--- config.mk ---
export PLATFORM = ihp-sg13g2
export DESIGN_NAME = cam_insert_ctrl_flat
export DESIGN_NICKNAME = d
export VERILOG_FILES = /design/src/rtl/cam_ctrl_pkg.sv /design/src/rtl/cam_insert_ctrl_if.sv /design/src/rtl/cam_free_prienc.sv /design/src/rtl/cam_insert_ctrl.sv /design/src/flat_wrapper.sv
export SDC_FILE = /design/constraint.sdc
export NUM_CORES = 1
export LEC_CHECK = 0
export BUFFER_PORTS_ARGS = -buffer_cell sg13g2_buf_2
export CAP_MARGIN = 20
export CORE_AREA = 20 20 154 157
export CTS_BUF_LIST = sg13g2_buf_8
export DETAILED_ROUTE_END_ITERATION = 16
export DIE_AREA = 0 0 174 177
export PLACE_DENSITY = 0.81
export SETUP_SLACK_MARGIN = 0.05
export SYNTH_ARGS = -nofsm -noshare
export SYNTH_HDL_FRONTEND = slang
export SYNTH_SLANG_ARGS = --single-unit
--- constraint.sdc ---
create_clock -name clk_i -period 1.37 [get_ports clk_i]
set_clock_uncertainty 0.05 [all_clocks]
set_input_delay 0.137 -clock clk_i [delete_from_list [all_inputs] [get_ports clk_i]]
set_output_delay 0.137 -clock clk_i [all_outputs]
set_load 0.01 [all_outputs]
--- src/rtl/cam_ctrl_pkg.sv ---
// rtl/cam_ctrl_pkg.sv - shared types and constants for the CAM insert/delete controller
// Purpose: FSM state encoding, request op encoding and default geometry.
package cam_ctrl_pkg;

    localparam int CAM_ENTRIES = 32;
    localparam int CAM_IDX_W   = 5;
    localparam int CAM_DATA_W  = 32;

    localparam logic OP_INSERT = 1'b0;
    localparam logic OP_DELETE = 1'b1;

    typedef enum logic [2:0] {
        ST_IDLE,
        ST_SRCH,
        ST_WAIT,
        ST_WRITE,
        ST_RESP
    } ctrl_state_e;

endpackage

--- src/rtl/cam_insert_ctrl_if.sv ---
// rtl/cam_insert_ctrl_if.sv - request/response and CAM port bundle for cam_insert_ctrl
// Purpose: groups the client request/response channels and the CAM search/write ports.
// Modports:
//   master - client + CAM side: drives req_*, rsp_ready, cam_search_valid/index
//   slave  - controller side: drives req_ready, rsp_*, cam_write_*, cam_search_enable/data, full
interface cam_insert_ctrl_if
    import cam_ctrl_pkg::*;
#(
    parameter int IDX_W  = CAM_IDX_W,
    parameter int DATA_W = CAM_DATA_W
);
    logic              req_valid;
    logic              req_ready;
    logic              req_op;
    logic [DATA_W-1:0] req_data;

    logic              rsp_valid;
    logic              rsp_ready;
    logic              rsp_hit;
    logic              rsp_evict;
    logic [IDX_W-1:0]  rsp_index;

    logic              cam_write_enable;
    logic [IDX_W-1:0]  cam_write_index;
    logic [DATA_W-1:0] cam_write_data;
    logic              cam_search_enable;
    logic [DATA_W-1:0] cam_search_data;
    logic              cam_search_valid;
    logic [IDX_W-1:0]  cam_search_index;

    logic              full;

    modport master (
        output req_valid, req_op, req_data, rsp_ready, cam_search_valid, cam_search_index,
        input  req_ready, rsp_valid, rsp_hit, rsp_evict, rsp_index,
        input  cam_write_enable, cam_write_index, cam_write_data,
        input  cam_search_enable, cam_search_data, full
    );

    modport slave (
        input  req_valid, req_op, req_data, rsp_ready, cam_search_valid, cam_search_index,
        output req_ready, rsp_valid, rsp_hit, rsp_evict, rsp_index,
        output cam_write_enable, cam_write_index, cam_write_data,
        output cam_search_enable, cam_search_data, full
    );

endinterface

--- src/rtl/cam_free_prienc.sv ---
// rtl/cam_free_prienc.sv - lowest-clear-bit encoder over the occupancy bitmap
// Ports:
//   bitmap_i   - occupancy bitmap, 1 = entry in use
//   free_idx_o - lowest index whose bit is clear (0 when none is clear)
//   any_free_o - at least one bit is clear
module cam_free_prienc
    import cam_ctrl_pkg::*;
#(
    parameter int ENTRIES = CAM_ENTRIES,
    parameter int IDX_W   = CAM_IDX_W
) (
    input  logic [ENTRIES-1:0] bitmap_i,
    output logic [IDX_W-1:0]   free_idx_o,
    output logic               any_free_o
);

    // Scanning downward lets the lowest clear bit overwrite any higher one.
    always_comb begin
        free_idx_o = '0;
        for (int i = ENTRIES - 1; i >= 0; i--) begin
            if (!bitmap_i[i]) begin
                free_idx_o = IDX_W'(i);
            end
        end
    end

    assign any_free_o = ~&bitmap_i;

endmodule

--- src/rtl/cam_insert_ctrl.sv ---
// rtl/cam_insert_ctrl.sv - sequences single insert/delete requests into CAM search/write operations
// Ports:
//   clk_i, rst_i - clock, synchronous active-high reset
//   bus          - slave side of cam_insert_ctrl_if (request, response, CAM ports, full)
//   stat_*_o     - 16-bit saturating hit/miss/evict counters, only with CAM_INSERT_STATS_EN
// Occupancy is tracked in a bitmap; a CAM match is only a hit when its bitmap bit is set.
// Free slots are taken lowest-index-first; a full table evicts round-robin.
module cam_insert_ctrl
    import cam_ctrl_pkg::*;
#(
    parameter int ENTRIES = CAM_ENTRIES,
    parameter int IDX_W   = CAM_IDX_W,
    parameter int DATA_W  = CAM_DATA_W
) (
    input  logic                 clk_i,
    input  logic                 rst_i,
    cam_insert_ctrl_if.slave     bus
`ifdef CAM_INSERT_STATS_EN
    ,
    output logic [15:0]          stat_hit_o,
    output logic [15:0]          stat_miss_o,
    output logic [15:0]          stat_evict_o
`endif
);

    ctrl_state_e        state_q, state_d;
    logic               op_q, op_d;
    logic [DATA_W-1:0]  key_q, key_d;
    logic [ENTRIES-1:0] bitmap_q, bitmap_d;
    logic [IDX_W-1:0]   rr_ptr_q, rr_ptr_d;
    logic               full_q, full_d;
    logic               req_ready_q, req_ready_d;
    logic               rsp_valid_q, rsp_valid_d;
    logic               rsp_hit_q, rsp_hit_d;
    logic               rsp_evict_q, rsp_evict_d;
    logic [IDX_W-1:0]   rsp_index_q, rsp_index_d;
    logic               wr_en_q, wr_en_d;
    logic               srch_en_q, srch_en_d;

    logic [IDX_W-1:0]   free_idx;
    logic               any_free;
    logic               true_hit;

    cam_free_prienc #(
        .ENTRIES (ENTRIES),
        .IDX_W   (IDX_W)
    ) u_free_prienc (
        .bitmap_i   (bitmap_q),
        .free_idx_o (free_idx),
        .any_free_o (any_free)
    );

    // A CAM match on an unoccupied slot is stale data left behind by a delete.
    assign true_hit = bus.cam_search_valid && bitmap_q[bus.cam_search_index];

    always_comb begin
        state_d     = state_q;
        op_d        = op_q;
        key_d       = key_q;
        bitmap_d    = bitmap_q;
        rr_ptr_d    = rr_ptr_q;
        full_d      = &bitmap_q;
        req_ready_d = req_ready_q;
        rsp_valid_d = rsp_valid_q;
        rsp_hit_d   = rsp_hit_q;
        rsp_evict_d = rsp_evict_q;
        rsp_index_d = rsp_index_q;
        wr_en_d     = 1'b0;
        srch_en_d   = 1'b0;

        case (state_q)
            ST_IDLE: begin
                req_ready_d = 1'b1;
                if (bus.req_valid && req_ready_q) begin
                    op_d        = bus.req_op;
                    key_d       = bus.req_data;
                    req_ready_d = 1'b0;
                    srch_en_d   = 1'b1;
                    state_d     = ST_SRCH;
                end
            end
            ST_SRCH: begin
                state_d = ST_WAIT;
            end
            ST_WAIT: begin
                rsp_hit_d   = 1'b0;
                rsp_evict_d = 1'b0;
                rsp_index_d = '0;
                if (op_q == OP_INSERT) begin
                    if (true_hit) begin
                        rsp_hit_d   = 1'b1;
                        rsp_index_d = bus.cam_search_index;
                        rsp_valid_d = 1'b1;
                        state_d     = ST_RESP;
                    end else begin
                        wr_en_d = 1'b1;
                        state_d = ST_WRITE;
                        if (bus.cam_search_valid) begin
                            rsp_index_d = bus.cam_search_index;
                        end else if (any_free) begin
                            rsp_index_d = free_idx;
                        end else begin
                            rsp_index_d = rr_ptr_q;
                            rsp_evict_d = 1'b1;
                            rr_ptr_d    = rr_ptr_q + 1'b1;
                        end
                    end
                end else begin
                    if (true_hit) begin
                        bitmap_d[bus.cam_search_index] = 1'b0;
                        rsp_hit_d   = 1'b1;
                        rsp_index_d = bus.cam_search_index;
                    end
                    rsp_valid_d = 1'b1;
                    state_d     = ST_RESP;
                end
            end
            ST_WRITE: begin
                bitmap_d[rsp_index_q] = 1'b1;
                rsp_valid_d           = 1'b1;
                state_d               = ST_RESP;
            end
            ST_RESP: begin
                if (bus.rsp_ready) begin
                    rsp_valid_d = 1'b0;
                    req_ready_d = 1'b1;
                    state_d     = ST_IDLE;
                end
            end
            default: begin
                state_d = ST_IDLE;
            end
        endcase
    end

    always_ff @(posedge clk_i) begin
        if (rst_i) begin
            state_q     <= ST_IDLE;
            op_q        <= 1'b0;
            key_q       <= '0;
            bitmap_q    <= '0;
            rr_ptr_q    <= '0;
            full_q      <= 1'b0;
            req_ready_q <= 1'b1;
            rsp_valid_q <= 1'b0;
            rsp_hit_q   <= 1'b0;
            rsp_evict_q <= 1'b0;
            rsp_index_q <= '0;
            wr_en_q     <= 1'b0;
            srch_en_q   <= 1'b0;
        end else begin
            state_q     <= state_d;
            op_q        <= op_d;
            key_q       <= key_d;
            bitmap_q    <= bitmap_d;
            rr_ptr_q    <= rr_ptr_d;
            full_q      <= full_d;
            req_ready_q <= req_ready_d;
            rsp_valid_q <= rsp_valid_d;
            rsp_hit_q   <= rsp_hit_d;
            rsp_evict_q <= rsp_evict_d;
            rsp_index_q <= rsp_index_d;
            wr_en_q     <= wr_en_d;
            srch_en_q   <= srch_en_d;
        end
    end

    assign bus.req_ready         = req_ready_q;
    assign bus.rsp_valid         = rsp_valid_q;
    assign bus.rsp_hit           = rsp_hit_q;
    assign bus.rsp_evict         = rsp_evict_q;
    assign bus.rsp_index         = rsp_index_q;
    assign bus.cam_write_enable  = wr_en_q;
    assign bus.cam_write_index   = rsp_index_q;
    assign bus.cam_write_data    = key_q;
    assign bus.cam_search_enable = srch_en_q;
    assign bus.cam_search_data   = key_q;
    assign bus.full              = full_q;

`ifdef CAM_INSERT_STATS_EN
    logic        resp_entry;
    logic [15:0] stat_hit_q, stat_hit_d;
    logic [15:0] stat_miss_q, stat_miss_d;
    logic [15:0] stat_evict_q, stat_evict_d;

    assign resp_entry = (state_d == ST_RESP) && (state_q != ST_RESP);

    always_comb begin
        stat_hit_d   = stat_hit_q;
        stat_miss_d  = stat_miss_q;
        stat_evict_d = stat_evict_q;
        if (resp_entry) begin
            if (rsp_hit_d && stat_hit_q != 16'hFFFF) begin
                stat_hit_d = stat_hit_q + 16'd1;
            end
            if (!rsp_hit_d && stat_miss_q != 16'hFFFF) begin
                stat_miss_d = stat_miss_q + 16'd1;
            end
            if (rsp_evict_d && stat_evict_q != 16'hFFFF) begin
                stat_evict_d = stat_evict_q + 16'd1;
            end
        end
    end

    always_ff @(posedge clk_i) begin
        if (rst_i) begin
            stat_hit_q   <= '0;
            stat_miss_q  <= '0;
            stat_evict_q <= '0;
        end else begin
            stat_hit_q   <= stat_hit_d;
            stat_miss_q  <= stat_miss_d;
            stat_evict_q <= stat_evict_d;
        end
    end

    assign stat_hit_o   = stat_hit_q;
    assign stat_miss_o  = stat_miss_q;
    assign stat_evict_o = stat_evict_q;
`endif

endmodule

--- src/flat_wrapper.sv ---
// flat-port wrapper written by rule: the top's interface ports become plain ports
module cam_insert_ctrl_flat import cam_ctrl_pkg::*;
#(
    parameter int ENTRIES = CAM_ENTRIES,
    parameter int IDX_W   = CAM_IDX_W,
    parameter int DATA_W  = CAM_DATA_W
)
  (clk_i, rst_i, bus_req_valid, bus_req_op, bus_req_data, bus_rsp_ready, bus_cam_search_valid, bus_cam_search_index, bus_req_ready, bus_rsp_valid, bus_rsp_hit, bus_rsp_evict, bus_rsp_index, bus_cam_write_enable, bus_cam_write_index, bus_cam_write_data, bus_cam_search_enable, bus_cam_search_data, bus_full);
  cam_insert_ctrl_if #(.IDX_W(IDX_W), .DATA_W(DATA_W)) bus_i ();
  input  logic clk_i;
  input  logic rst_i;
  input wire logic [$bits(bus_i.req_valid)-1:0] bus_req_valid;
  input wire logic [$bits(bus_i.req_op)-1:0] bus_req_op;
  input wire logic [$bits(bus_i.req_data)-1:0] bus_req_data;
  input wire logic [$bits(bus_i.rsp_ready)-1:0] bus_rsp_ready;
  input wire logic [$bits(bus_i.cam_search_valid)-1:0] bus_cam_search_valid;
  input wire logic [$bits(bus_i.cam_search_index)-1:0] bus_cam_search_index;
  output wire logic [$bits(bus_i.req_ready)-1:0] bus_req_ready;
  output wire logic [$bits(bus_i.rsp_valid)-1:0] bus_rsp_valid;
  output wire logic [$bits(bus_i.rsp_hit)-1:0] bus_rsp_hit;
  output wire logic [$bits(bus_i.rsp_evict)-1:0] bus_rsp_evict;
  output wire logic [$bits(bus_i.rsp_index)-1:0] bus_rsp_index;
  output wire logic [$bits(bus_i.cam_write_enable)-1:0] bus_cam_write_enable;
  output wire logic [$bits(bus_i.cam_write_index)-1:0] bus_cam_write_index;
  output wire logic [$bits(bus_i.cam_write_data)-1:0] bus_cam_write_data;
  output wire logic [$bits(bus_i.cam_search_enable)-1:0] bus_cam_search_enable;
  output wire logic [$bits(bus_i.cam_search_data)-1:0] bus_cam_search_data;
  output wire logic [$bits(bus_i.full)-1:0] bus_full;
  assign bus_i.req_valid = bus_req_valid;
  assign bus_i.req_op = bus_req_op;
  assign bus_i.req_data = bus_req_data;
  assign bus_i.rsp_ready = bus_rsp_ready;
  assign bus_i.cam_search_valid = bus_cam_search_valid;
  assign bus_i.cam_search_index = bus_cam_search_index;
  assign bus_req_ready = bus_i.req_ready;
  assign bus_rsp_valid = bus_i.rsp_valid;
  assign bus_rsp_hit = bus_i.rsp_hit;
  assign bus_rsp_evict = bus_i.rsp_evict;
  assign bus_rsp_index = bus_i.rsp_index;
  assign bus_cam_write_enable = bus_i.cam_write_enable;
  assign bus_cam_write_index = bus_i.cam_write_index;
  assign bus_cam_write_data = bus_i.cam_write_data;
  assign bus_cam_search_enable = bus_i.cam_search_enable;
  assign bus_cam_search_data = bus_i.cam_search_data;
  assign bus_full = bus_i.full;
  cam_insert_ctrl #(.ENTRIES(ENTRIES), .IDX_W(IDX_W), .DATA_W(DATA_W)) u_core (.clk_i(clk_i), .rst_i(rst_i), .bus(bus_i));
endmodule
# Yosys cells after proc, flatten, opt, wreduce, memory -nomap -nowiden
# Index checks and enable logic that the tools add are counted.
[totals]
in_bits = 43
reg_bits = 85
wordCells = 117
out_inout_bits = 81
[op_classes]
muxes = 65
add_sub_neg = 1
n_bitwise = 8
order_cmp = 4
n_eq_ne = 9
n_reduce_logical = 17
[op_table]
columns = ["op", "n"]
rows = [
  ["2-to-1 mux 5 bit", 37],
  ["2-to-1 mux 32 bit", 2],
  ["case mux 32 bit (2 select lines)", 1],
  ["AND reduction 36 bit", 1],
  ["bitwise AND 32 bit", 1],
  ["inverter 32 bit", 1],
  ["OR 32 bit", 1],
  ["AND reduction 32 bit", 1],
  ["2-to-1 mux 1 bit", 15],
  ["case mux 3 bit (5 select lines)", 1],
  ["< comparator 5 x 6 -> 1 bit (second input constant)", 2],
  ["2-to-1 mux 3 bit", 4],
  ["demux 1 bit (select 5 bit)", 2],
  [">= comparator 5 x 1 -> 1 bit (second input constant)", 2],
  ["== test 3 x 2 -> 1 bit (second input constant)", 2],
  ["inequality test 2 x 1 -> 1 bit (second input constant)", 3],
  ["AND reduction 2 bit", 3],
  ["AND reduction 3 bit", 2],
  ["adder 5 x 1 -> 5 bit (second input constant)", 1],
  ["binary-select mux 1 bit (select 5 bit)", 1],
  ["inverter 1 bit", 5],
  ["logical AND 1 bit", 4],
  ["nonzero test 2 bit", 2],
  ["== test 3 x 1 -> 1 bit (second input constant)", 1],
  ["9 further kinds", 9],
]

# Depth between registers and ports, before layout
# Gate-level depths: netlist of the first run.
[depth]
word_depth = 36
ltp_mapped = 10
ltp_nobuf = 7

# Hierarchy
# A second synthesis of the first run with hierarchy kept.
[unflattened]
cells_unflattened = 660
hier_area_um2 = 9578.0
[by_module_without_submodules]
columns = ["module", "cells_each", "area_each_um2", "n_inst", "seq_area_each_um2"]
rows = [
  ["cam_insert_ctrl", 587, 8904.8, 1, 4164.0],
  ["cam_free_prienc", 73, 673.1, 1, 0.0],
]

# Worst setup path before layout of the first run
# OpenSTA, ideal clock, no wires.
[synth_path]
kind = "register to register"
startpoint = "reg u_core.bitmap_q[16]"
endpoint = "reg u_core.rr_ptr_q[4]"
required_ns = 1.200
path_buffers = 2
path_stages_with_launch = 10
slack_ns = -0.096
period_less_slack_ns = 1.466
setup_ns = 0.120
t_arrival_ns = 1.296
cell_sequence = "dfrbpq_1 buf_8 nand4_1 nor4_2 nand3_1 buf_4 nor4_2 nand4_1 xor2_1 nor2_2"
[synth_between]
elab_chain_cells = 5
[synth_rtl]
columns = ["element", "line_no", "rtl"]
rows = [
  ["start, declared", "cam_insert_ctrl.sv:29", "logic [ENTRIES-1:0] bitmap_q, bitmap_d;"],
  ["start signal, assigned", "cam_insert_ctrl.sv:155", "bitmap_q <= bitmap_d;"],
  ["binary-select mux 1 bit (select 5 bit)", "cam_insert_ctrl.sv:54", "assign true_hit = bus.cam_search_valid && bitmap_q[bus.cam_search_index];"],
  ["2-to-1 mux 1 bit (implied by the code)", "cam_insert_ctrl.sv:54", ""],
  ["logical AND 1 bit", "cam_insert_ctrl.sv:54", ""],
  ["inverter 1 bit (no line)", "--", ""],
  ["AND reduction 36 bit (no line) (*)", "--", ""],
  ["end signal, assigned", "cam_insert_ctrl.sv:156", "rr_ptr_q <= rr_ptr_d;"],
  ["end, declared", "cam_insert_ctrl.sv:30", "logic [IDX_W-1:0] rr_ptr_q, rr_ptr_d;"],
]
# Mark *: on every way between the ends. The rest lies on a longest branch, timed or not. The select of a mux whose other input is x is not followed.
# A chain may end at the register's enable or synchronous reset.

# Final worst setup path of the first run
[layout_path]
startpoint = "reg u_core.bitmap_q[30]"
endpoint = "reg u_core.rr_ptr_q[3]"
# The elaborated chain is that of the path after synthesis.

==> results of run 1 <==
## final timing paths
check | startpoint | end
min reg2reg | u_core.bus.rsp_evict | u_core.bus.rsp_evict
max | u_core.bitmap_q[30] | u_core.rr_ptr_q[3]
min | bus_req_data[11] | u_core.bus.cam_search_data[11]
max reg2reg | u_core.bitmap_q[30] | u_core.rr_ptr_q[3]
## state kept, by name, indices dropped and copies added (netlist names)
signal                        count
u_core.bus.rsp_valid              1
u_core.bus.req_ready              1
u_core.bitmap_q                  32
u_core.bus.cam_write_index        5
u_core.bus.rsp_hit                1
u_core.op_q                       1
u_core.bus.rsp_evict              1
u_core.state_q                    3
u_core.bus.full                   1
u_core.bus.cam_search_data       32
u_core.bus.cam_search_enable      1
u_core.rr_ptr_q                   5
u_core.bus.cam_write_enable       1
## synth_stat cells, drive strengths merged
cell	n
xnor2	3
a21o	3
nand4	20
a221oi	6
and4	1
buf	73
a21oi	57
xor2	2
tiehi	1
nand2b	8
nor4	22
nand3	22
mux2	14
o21ai	53
dfrbpq	85
nor2b	23
nand2	142
nor2	28
or2	3
and2	5
inv	22
a22oi	9
nor3	18
nand3b	2
## power by group
| part | total, mW | internal (mW) | switching [mW] |
|---|---|---|---|
| logic | 0.945 | 0.389 | 0.556 |
| clock network | 1.61 | 0.927 | 0.679 |
| registers | 3.70 | 3.61 | 0.0959 |
| total | 6.26 | 4.92 | 1.33 |
## per-stage QoR
step                      TNS, ns  util (%)  total power, mW  hold WS (ns)
after floorplan            -0.126         -             4.24         0.188
after global placement      -6.53      63.7             4.60         0.238
after detailed placement    -8.43      63.7             4.63         0.255
after CTS                   -1.70      67.9             6.26       0.00894
after global routing        -9.95      68.4             6.48      0.000329
final                       -4.41      68.4             6.26        0.0253
## placed cells by master, fill, tap and decap left out, types with 13 or more instances in the layout
cell type and n:
sg13g2_buf_1 93, sg13g2_nor2_1 27, sg13g2_nor4_2 18, sg13g2_nor3_1 14, sg13g2_tiehi 85, sg13g2_inv_1 33, sg13g2_buf_2 162, sg13g2_dfrbpq_1 76
sg13g2_o21ai_1 53, sg13g2_mux2_1 13, sg13g2_nand4_1 20, sg13g2_a21oi_1 54, sg13g2_nand2_1 141, sg13g2_nor2b_1 23, sg13g2_buf_8 27, sg13g2_nand3_1 22
## worst min-delay path: cells and delay by family
kind / cells / cell delay (ns)
AND/OR/NAND/NOR: 1 / 0.03
AO/OA/AOI/OAI: 1 / 0.05
buffers and inverters: 1 / 0.06
## logic make-up (layout without fill, tap and decap cells)
family	Yosys count	count (layout)	share of synthesized area, %
xor gates and xnor gates	5	5	0.808
muxes	14	14	2.85
buffers and inverters	95	319	8.44
DFF	85	85	46.4
AOI/OAI and AO/OA	128	128	13.6
and+or+nand+nor	294	294	27.9
other	1	85	0.0808
## layout make-up
type	instances	share of cell area, %
tie	85	5.11
clock buffer	17	3.32
sequential	85	34.6
clock inverter	11	0.496
multi-input combinational	441	35.2
inverter	22	0.992
timing repair buffer	269	20.2
## what timing repair did
action | 4_1_cts | 5_1_grt
hold endpoints to repair | 0 | 2
hold buffers | 0 | 2
setup endpoints to repair | 49 | 78
resized for setup | 34 | 16
pin swaps | 74 | 24
setup buffers | 5 | 2
## metal layers
layer,vias up,global-route usage (%)
Metal5,-,0
Metal3,295,13.8
Metal1,2677,-
Metal2,2463,28.3
Metal4,10,0.299
==> flow_summary.yaml, run 1 <==
grt:
  initial_antenna_violation_count: 0
  first_global_vias: 5159
  grt_remaining_overflow: 0
  grtUsageTotal_pct: 10.1
  grt_pass1_wl_mm: 35.5
  pin_count_of_the_biggest_net_entering_global_routing: 17
detailed_routing:
  detail_route.wl_per_cell_microns: 24.8
  avgViaCountPerCell: 5.85
  routedLengthmetal2_mm: 12.4
  initialDrtViolationCount: 457
  routed-wl-metal3_mm: 8.91
  finalWirelength_mm: 23.1
  antenna_left: 0
  routed-via-count: 5445
  detail_route.drc_violations: 0
  dr.pass1.iters: 5
  routed.top_layer: "Metal5"
  dr_wl_metal4_mm: 1.66
yosys:
  post_synth_main_area_contributors: "sg13g2_dfrbpq_1, sg13g2_nand2_1, sg13g2_a21oi_1"
  ys_seq_area_share_pct: 46.4
  netlist.area_leader.share_pct: 46.4
  yosysUniqueCellTypes: 33
  ys.warnings.count: 1
  synth-seq-cells: 85
  yosys.area.top_type: "sg13g2_dfrbpq_1"
  post_synth_instance_area_sq_um: 8980
  postSynthAreaPerCell_sq_um: 14.4
  gate_count_post_synth: 622
finish:
  synthToLayoutAreaGrowth_pct: 34.5
  register_area_sq_um: 4180
  antenna-diode-count: 0
  finish.cell_count_without_fillers: 930
  nFillCells: 852
  final_design_area_no_fill_sq_um: 12100
  post_route_cells_drive_above_1_share_pct: 24.9
  finalNetCount: 964
  multi_input_area_sq_um: 4260
critical_path:
  worst_setup_path_end_kind: "flop"
  critPathMaxFanout: 3
  critical_path_cell_count: 9
  start_kind: "flop"
  cp_top_family: "simple AND/OR/NAND/NOR gates"
  critical_path_arrival_ns: 1.60
  critical_path.n_buffers_inverters: 2
  r2r_setup_slack_ns: -0.17
  timing.reg2reg.worst_path_depth: 9
  critical-path-max-stage-delay_ns: 0.21
  worst-endpoint-required_ns: 1.43
  worst_path_max_delay_cell: "sg13g2_nor4_2"
  criticalPathCategory: "reg2reg"
  crit_path_cell_trace: "nand4_1 > buf_2 > nor4_2 > nand3_1 > nor4_2 > buf_2 > nand3_1 > xor2_1 > nor2_1"
die:
  num_tap_cells: 0
  floorplan.die_area_sq_um: 30800
  placement_rows: 35
  die-width_microns: 174
  starting_density_of_the_core_pct: 50.9
  io-pin-count: 124
  fp.dieH_microns: 177
  placeable_area_sq_um: 17700
clock_network:
  clk-insertion-delay-late_ns: 0.23
  clockRootBuffer: "sg13g2_buf_8"
  tritoncts.num_buffers: 17
  clock_path_buffers: 2
  tritoncts_clock_tree: "done"
  clkSinkCount: 85
  ctsHtreeMaxLevel: 4
  clkTransAtPathRegs_ns: 0.03
sta:
  final_critical_path_setup_slack_ns: -0.171
  max_fanout_violation_count: 1
  fin_crit_ns: 1.54
  max_freq_mhz: 649
  max_slew_margin_pct: 82.3
  rsz0062_at_grt: "true"
  setup-violations-final: 49
  final_hold_viol_count: 0
  timing.final.crit_share_pct: 112
  slew_viol_final: 0
  worst_pin_slew_ns: 0.443
hold_path:
  min_path_cells: 3
  hp-class: "in2reg"
placement:
  setup_ws_pre_cts_ns: -0.220
  dpl_cell_area_sq_um: 11200
  post-place-cells: 894
  numPortBuffers: 123
  gp_congestion: 0.623
  detailedPlacementHpwl_mm: 18.1
power:
  power_density_nw_per_um2: 518
  worst_ir_drop_vdd_mv: 29.3
  leakagePower_nw: 424
outcome:
  run_status: "finished with violations"
  violations_in_the_final_reports: "max-fanout violations, negative setup slack"
job:
  maxCapViolCount: 0
Note: power is estimated with default switching activity, not from simulation.
==> run 2, diff against run 1 <==
--- a/config.mk
+++ b/config.mk
@@ -9,9 +9,10 @@
 export CAP_MARGIN = 20
 export CORE_AREA = 20 20 154 157
 export CTS_BUF_LIST = sg13g2_buf_8
+export CTS_CLUSTER_DIAMETER = 30
 export DETAILED_ROUTE_END_ITERATION = 16
 export DIE_AREA = 0 0 174 177
-export PLACE_DENSITY = 0.81
+export PLACE_DENSITY = 0.84
 export SETUP_SLACK_MARGIN = 0.05
 export SYNTH_ARGS = -nofsm -noshare
 export SYNTH_HDL_FRONTEND = slang
==> constraint.sdc (replaced) <==
create_clock -name clk_i -period 1.37 [get_ports clk_i]
set_clock_uncertainty 0.05 [all_clocks]
set_input_delay 0.2055 -clock clk_i [delete_from_list [all_inputs] [get_ports clk_i]]
set_output_delay 0.2055 -clock clk_i [all_outputs]
set_load 0.01 [all_outputs]
==> run 2 against run 1 <==
- the run still ends with max-fanout violations, negative setup slack unresolved
- largest cell class unchanged
- wire length is 0.87% higher
- via count is 0.75% higher
- final cell count is 0.32% lower
- power hardly changed
- sequential share of layout area is 0.46 points higher
- critical endpoint is now u_core.rr_ptr_q[4]
- flip-flop and latch count stayed put
- hold slack better by 0.073 ns
- clock power hardly changed
- core utilization is 0.86 points lower
- largest power group unchanged
==> flow_summary.yaml, run 2 (synthesized netlist as in run 1, its figures left out) <==
outcome:
  run_status: "finished with violations"
  violations_in_the_final_reports: "max-fanout violations, negative setup slack"
sta:
  rsz0062_at_grt: "true"
  final_hold_viol_count: 0
  final_critical_path_setup_slack_ns: -0.224
  setup-violations-final: 49
  fin_hold_ws_ns: 0.0981
  timing.final.crit_share_pct: 116
  max_slew_margin_pct: 84.9
  fin_crit_ns: 1.59
  worst_pin_slew_ns: 0.379
  max_fanout_violation_count: 1
  max_freq_mhz: 628
  slew_viol_final: 0
  timing.setup.tns_ns: -5.47
power:
  post-layout-total-power_mw: 6.25
  sw_frac_of_total_pct: 21.3
  worst_ir_drop_vdd_mv: 11.6
  switchingPower_mw: 1.33
  clock_power_share_pct: 25.8
  power_density_nw_per_um2: 524
  portion_of_total_power_attributed_to_sequential_cells_pct: 59.4
  p_int_mw: 4.92
  comb_power_share_pct: 14.7
  leakagePower_nw: 429
die:
  fp.dieH_microns: 177
  num_tap_cells: 0
  starting_density_of_the_core_pct: 50.9
  placement_rows: 35
  io-pin-count: 124
  placeable_area_sq_um: 17700
  die-width_microns: 174
  floorplan.die_area_sq_um: 30800
finish:
  nFillCells: 861
  finish.cell_count_without_fillers: 927
  register_area_sq_um: 4180
  synthToLayoutAreaGrowth_pct: 32.8
  multi_input_area_sq_um: 4210
  finalNetCount: 961
  layout.cells.most_common: "sg13g2_buf_2"
  final_core_util_pct: 67.5
  most_frequent_cells_in_the_layout: "sg13g2_buf_2, sg13g2_nand2_1, sg13g2_buf_1"
  antenna-diode-count: 0
  final_design_area_no_fill_sq_um: 11900
  post_route_cells_drive_above_1_share_pct: 22.8
detailed_routing:
  detail_route.wl_per_cell_microns: 25.1
  routed-via-count: 5486
  dr.pass1.iters: 4
  finalWirelength_mm: 23.3
  initialDrtViolationCount: 414
  avgViaCountPerCell: 5.92
  detail_route.drc_violations: 0
  antenna_left: 0
critical_path:
  critical_path_arrival_ns: 1.65
  crit_path_cell_trace: "nand4_1 > nor4_2 > nand3_1 > nor4_2 > nand4_1 > xor2_1 > nor2_2"
  worst_setup_path_end_kind: "flop"
  critPathMaxFanout: 3
  cp_top_family: "simple AND/OR/NAND/NOR gates"
  criticalPathCategory: "reg2reg"
  worst_path_max_delay_cell: "sg13g2_nand4_1"
  critical-path-max-stage-delay_ns: 0.24
  start_kind: "flop"
  worst-endpoint-required_ns: 1.43
  critical_path.n_buffers_inverters: 0
grt:
  first_global_vias: 5162
  pin_count_of_the_biggest_net_entering_global_routing: 17
  initial_antenna_violation_count: 0
  grt_pass1_wl_mm: 35.5
  grt_remaining_overflow: 0
  grtUsageTotal_pct: 10.1
placement:
  dpl_cell_area_sq_um: 11200
  numPortBuffers: 123
  detailedPlacementHpwl_mm: 18.7
  gp_congestion: 0.610
  setup_ws_pre_cts_ns: -0.346
  post-place-cells: 886
job:
  maxCapViolCount: 0
clock_network:
  clockRootBuffer: "sg13g2_buf_8"
  tritoncts.num_buffers: 17
  clkSinkCount: 85
  clk-insertion-delay-late_ns: 0.23
  cts.hold.buffers_added: 0
  clock_path_buffers: 2
  clkTransAtPathRegs_ns: 0.03
  ctsHtreeMaxLevel: 4
  tritoncts_clock_tree: "done"
hold_path:
  hp-class: "in2reg"
run 2: cell count changes in the layout (fill, tap and decap cells not counted), sizes merged:
cell | before | now
dlygate4sd3 | 2 | 0
buf | 284 | 283
run 2: power groups by stage:
| stage | logic (mW) | registers [mW] | clock network [mW] |
|---|---|---|---|
| 2_1_floorplan | 0.503 | 3.74 | 0 |
| 3_3_place_gp | 0.868 | 3.73 | 0 |
| 3_5_place_dp | 0.901 | 3.74 | 0 |
| 4_1_cts | 0.914 | 3.71 | 1.63 |
| 5_1_grt | 1.00 | 3.73 | 1.72 |
| 6_report | 0.921 | 3.72 | 1.61 |
run 2: timing repair:
item	in CTS	in global routing
endpoints found under the hold margin	0	0
setup buffers	9	5
pin swaps	30	21
resized for setup	14	10
setup endpoints to repair	50	50
run 2: worst reg2reg max path, stage by stage (launching register included):
cell	delay [ns]
sg13g2_dfrbpq_1	0.23
sg13g2_nand4_1	0.24
sg13g2_nor4_2	0.18
sg13g2_nand3_1	0.16
sg13g2_nor4_2	0.22
sg13g2_nand4_1	0.19
sg13g2_xor2_1	0.15
sg13g2_nor2_2	0.05
run 2: path summary, 6_finish.rpt:
path / from / end / slack (ns) / depth (start not counted)
hold / removal: bus_req_data[12] / u_core.bus.cam_search_data[12] / 0.1 / 3
setup / recovery: u_core.bitmap_q[17] / u_core.rr_ptr_q[4] / -0.22 / 7
hold reg to reg: u_core.bus.rsp_evict / u_core.bus.rsp_evict / 0.25 / 2
setup reg to reg: u_core.bitmap_q[17] / u_core.rr_ptr_q[4] / -0.22 / 7
run 2: cell type report:
type	instances	area share, %
multi-input cells	441	35.3
flip-flops and latches	85	35.1
repair buffers	266	19.6
tie cells	85	5.17
clock buffers	17	3.36
inverters	22	1.00
clock inverters	11	0.502
run 2: per-layer routing:
metal,track usage [%],up-vias,wire (microns)
Metal1,-,2683,-
Metal2,28.9,2503,12800
Metal3,13.1,300,8750
Metal4,0.702,0,1740
Metal5,0,-,0
==> run 3, diff against run 2 <==
--- a/config.mk
+++ b/config.mk
@@ -5,14 +5,16 @@
 export SDC_FILE = /design/constraint.sdc
 export NUM_CORES = 1
 export LEC_CHECK = 0
+export ABC_AREA = 1
 export BUFFER_PORTS_ARGS = -buffer_cell sg13g2_buf_2
 export CAP_MARGIN = 20
-export CORE_AREA = 20 20 154 157
+export CORE_AREA = 20 20 156 159
 export CTS_BUF_LIST = sg13g2_buf_8
 export CTS_CLUSTER_DIAMETER = 30
 export DETAILED_ROUTE_END_ITERATION = 16
-export DIE_AREA = 0 0 174 177
-export PLACE_DENSITY = 0.84
+export DIE_AREA = 0 0 176 179
+export PLACE_DENSITY = 0.83
+export RECOVER_POWER = 50
 export SETUP_SLACK_MARGIN = 0.05
 export SYNTH_ARGS = -nofsm -noshare
 export SYNTH_HDL_FRONTEND = slang
==> run 3 against run 2 <==
- the run still ends with max-fanout violations, negative setup slack unresolved
- final cell count up 5.4%
- wire length down 6.9%
- via count down 2.3%
- flip-flop and latch count unchanged
- global-route usage down 1.0 points
- synthesized cell count up 2.4%
- count of clock-buffer cells in the layout unchanged
- final area up 4.7%
- synthesized area up 2.1%
- largest cell class is now flip-flops and latches
==> flow_summary.yaml, run 3 <==
sta:
  max_freq_mhz: 571
  max_fanout_violation_count: 1
  slew_viol_final: 0
  final_critical_path_setup_slack_ns: -0.381
  final_hold_viol_count: 0
  timing.final.crit_share_pct: 128
  setup-violations-final: 47
  worst_pin_slew_ns: 0.279
  max_slew_margin_pct: 88.9
  rsz0062_at_grt: "true"
  fin_crit_ns: 1.75
finish:
  synthToLayoutAreaGrowth_pct: 36.1
  final_design_area_no_fill_sq_um: 12500
  post_route_cells_drive_above_1_share_pct: 22.2
  finish.cell_count_without_fillers: 977
  nFillCells: 921
  layout.cells.most_common: "sg13g2_buf_1"
  finalNetCount: 1007
  antenna-diode-count: 0
  most_frequent_cells_in_the_layout: "sg13g2_buf_1, sg13g2_tiehi, sg13g2_a21oi_1"
yosys:
  synth_comb_area_leader: "simple AND/OR/NAND/NOR gates"
  post_synth_instance_area_sq_um: 9170
  post-synth-top-count-cell: "sg13g2_dfrbpq_1"
  synth-seq-cells: 85
  synth_xor_area_share_pct: 0
  netlist.area_leader.share_pct: 45.4
  ys_top_cells_by_count: "sg13g2_dfrbpq_1, sg13g2_a21oi_1, sg13g2_o21ai_1, sg13g2_nand2_1, sg13g2_buf_1"
  synth_mux_area_share_pct: 0
  gate_count_post_synth: 637
  postSynthAreaPerCell_sq_um: 14.4
  ys_seq_area_share_pct: 45.4
  yosys_most_used_dff: "sg13g2_dfrbpq_1"
  post_synth_main_area_contributors: "sg13g2_dfrbpq_1, sg13g2_a21oi_1, sg13g2_o21ai_1"
  simple_gate_portion_of_the_synthesized_area_pct: 23.2
  post_synthesis_compound_gate_area_fraction_pct: 18.4
  yosys.area.top_type: "sg13g2_dfrbpq_1"
  yosysUniqueCellTypes: 30
  ys.warnings.count: 1
hold_path:
  min-delay-start: "rst_i"
  hp-class: "in2reg"
  min_path_cells: 2
  worstHoldEndpoint: "u_core.state_q[2]"
critical_path:
  path_common_cell: "sg13g2_nand2_2"
  critical-path-max-stage-delay_ns: 0.19
  worst-endpoint-required_ns: 1.43
  start_kind: "flop"
  criticalPathCategory: "reg2reg"
  worst_setup_path_end_kind: "flop"
  r2r_startpoint: "u_core.bitmap_q[31]"
  worst_path_max_delay_cell: "sg13g2_dfrbpq_2"
  r2r_setup_slack_ns: -0.38
  critical_path_arrival_ns: 1.81
  timing.reg2reg.worst_path_depth: 35
  critPathMaxFanout: 2
  rr_endpoint: "u_core.bus.cam_write_index[0]"
job:
  maxCapViolCount: 0
die:
  die-width_microns: 176
  placement_rows: 36
  starting_density_of_the_core_pct: 49.6
  io-pin-count: 124
  floorplan.die_area_sq_um: 31500
  fp.dieH_microns: 179
  placeable_area_sq_um: 18500
  num_tap_cells: 0
power:
  leakagePower_nw: 451
  worst_ir_drop_vdd_mv: 15.1
  post-layout-total-power_mw: 7.66
  power_density_nw_per_um2: 614
detailed_routing:
  dr.pass1.iters: 5
  routed-via-count: 5361
  initialDrtViolationCount: 291
  detail_route.drc_violations: 0
  finalWirelength_mm: 21.7
  antenna_left: 0
  detail_route.wl_per_cell_microns: 22.2
  avgViaCountPerCell: 5.49
clock_network:
  tritoncts.num_buffers: 17
  clkTransAtPathRegs_ns: 0.03
  ctsHtreeMaxLevel: 4
  clkSinkCount: 85
  tritoncts_clock_tree: "done"
  clk-insertion-delay-late_ns: 0.23
  clockRootBuffer: "sg13g2_buf_8"
  cts.hold.buffers_added: 0
  clock_path_buffers: 2
grt:
  grt_remaining_overflow: 0
  grtUsageTotal_pct: 9.09
  grt_pass1_wl_mm: 32.6
  first_global_vias: 5222
  initial_antenna_violation_count: 0
  pin_count_of_the_biggest_net_entering_global_routing: 17
placement:
  numPortBuffers: 123
  post-place-cells: 924
  gp_congestion: 0.615
  dpl_cell_area_sq_um: 11400
  detailedPlacementHpwl_mm: 16.7
outcome:
  violations_in_the_final_reports: "max-fanout violations, negative setup slack"
  run_status: "finished with violations"
-- run 3: cell type report --
type / count / area [sq um] / area share (%)
flip-flops and latches: 85 / 4190 / 33.6
multi-input cells: 421 / 3900 / 31.2
repair buffers: 295 / 2940 / 23.6
tie cells: 85 / 617 / 4.94
clock buffers: 17 / 401 / 3.21
inverters: 59 / 348 / 2.79
clock inverters: 15 / 81.6 / 0.654
-- run 3: power breakdown --
| part | switching (mW) | internal [mW] |
|---|---|---|
| clock network | 0.678 | 0.936 |
| registers | 0.229 | 3.97 |
| logic | 1.15 | 0.699 |
| total | 2.06 | 5.60 |
-- run 3: worst max-delay path by stage --
stage / from / endpoint / slack (ns) / cells after the start
3_3_place_gp: u_core.bitmap_q[31] / u_core.bus.cam_write_index[0] / -0.35 / 35
6_report: u_core.bitmap_q[31] / u_core.bus.cam_write_index[0] / -0.38 / 35
4_1_cts: u_core.bitmap_q[31] / u_core.bus.cam_write_index[0] / -0.36 / 35
5_1_grt: u_core.bitmap_q[31] / u_core.bus.cam_write_index[1] / -0.55 / 18
2_1_floorplan: u_core.bitmap_q[31] / u_core.bus.cam_write_index[0] / -0.27 / 35
3_5_place_dp: u_core.bitmap_q[31] / u_core.bus.cam_write_index[0] / -0.37 / 35
-- run 3: routing by layer --
layer | GRT usage (%) | up-vias | wire [microns] | part of all wire (%)
Metal4 | 0.133 | 6 | 1070 | 4.9
Metal5 | 0 | - | 56 | 0.26
Metal2 | 23.4 | 2374 | 11300 | 52
Metal1 | - | 2771 | - | -
Metal3 | 14.0 | 210 | 9230 | 43
-- run 3: what timing repair did --
action,in CTS,in global routing
resized for setup,52,24
setup buffers,14,8
gates cloned,0,0
setup endpoints to repair,47,62
pin swaps,19,37
-- run 3: worst max-delay path, delay by kind of cell, from the launching register on --
| family | cells | cell delay (ns) |
|---|---|---|
| buffers and inverters | 1 | 0.03 |
| flip-flops | 1 | 0.19 |
| AO/OA/AOI/OAI | 1 | 0.06 |
| AND/OR/NAND/NOR | 33 | 1.26 |
-- run 3: cells by family (layout without fill, tap and decap cells) --
family,after synthesis,count (layout)
AOI/OAI and AO/OA,179,179
and+or+nand+nor,242,242
buffers and inverters,130,386
other,1,85
DFF,85,85
-- run 3: metrics by stage --
| step | util, % | setup TNS, ns | hold slack (ns) | setup slack (ns) |
|---|---|---|---|---|
| floorplan | - | -5.66 | 0.212 | -0.272 |
| global placement | 61.7 | -12.05 | 0.230 | -0.348 |
| detailed placement | 61.7 | -13.89 | 0.239 | -0.372 |
| CTS | 66.8 | -4.34 | 0.0637 | -0.358 |
| global route | 67.5 | -13.11 | 0.0831 | -0.554 |
| finish | 67.5 | -9.25 | 0.0924 | -0.381 |
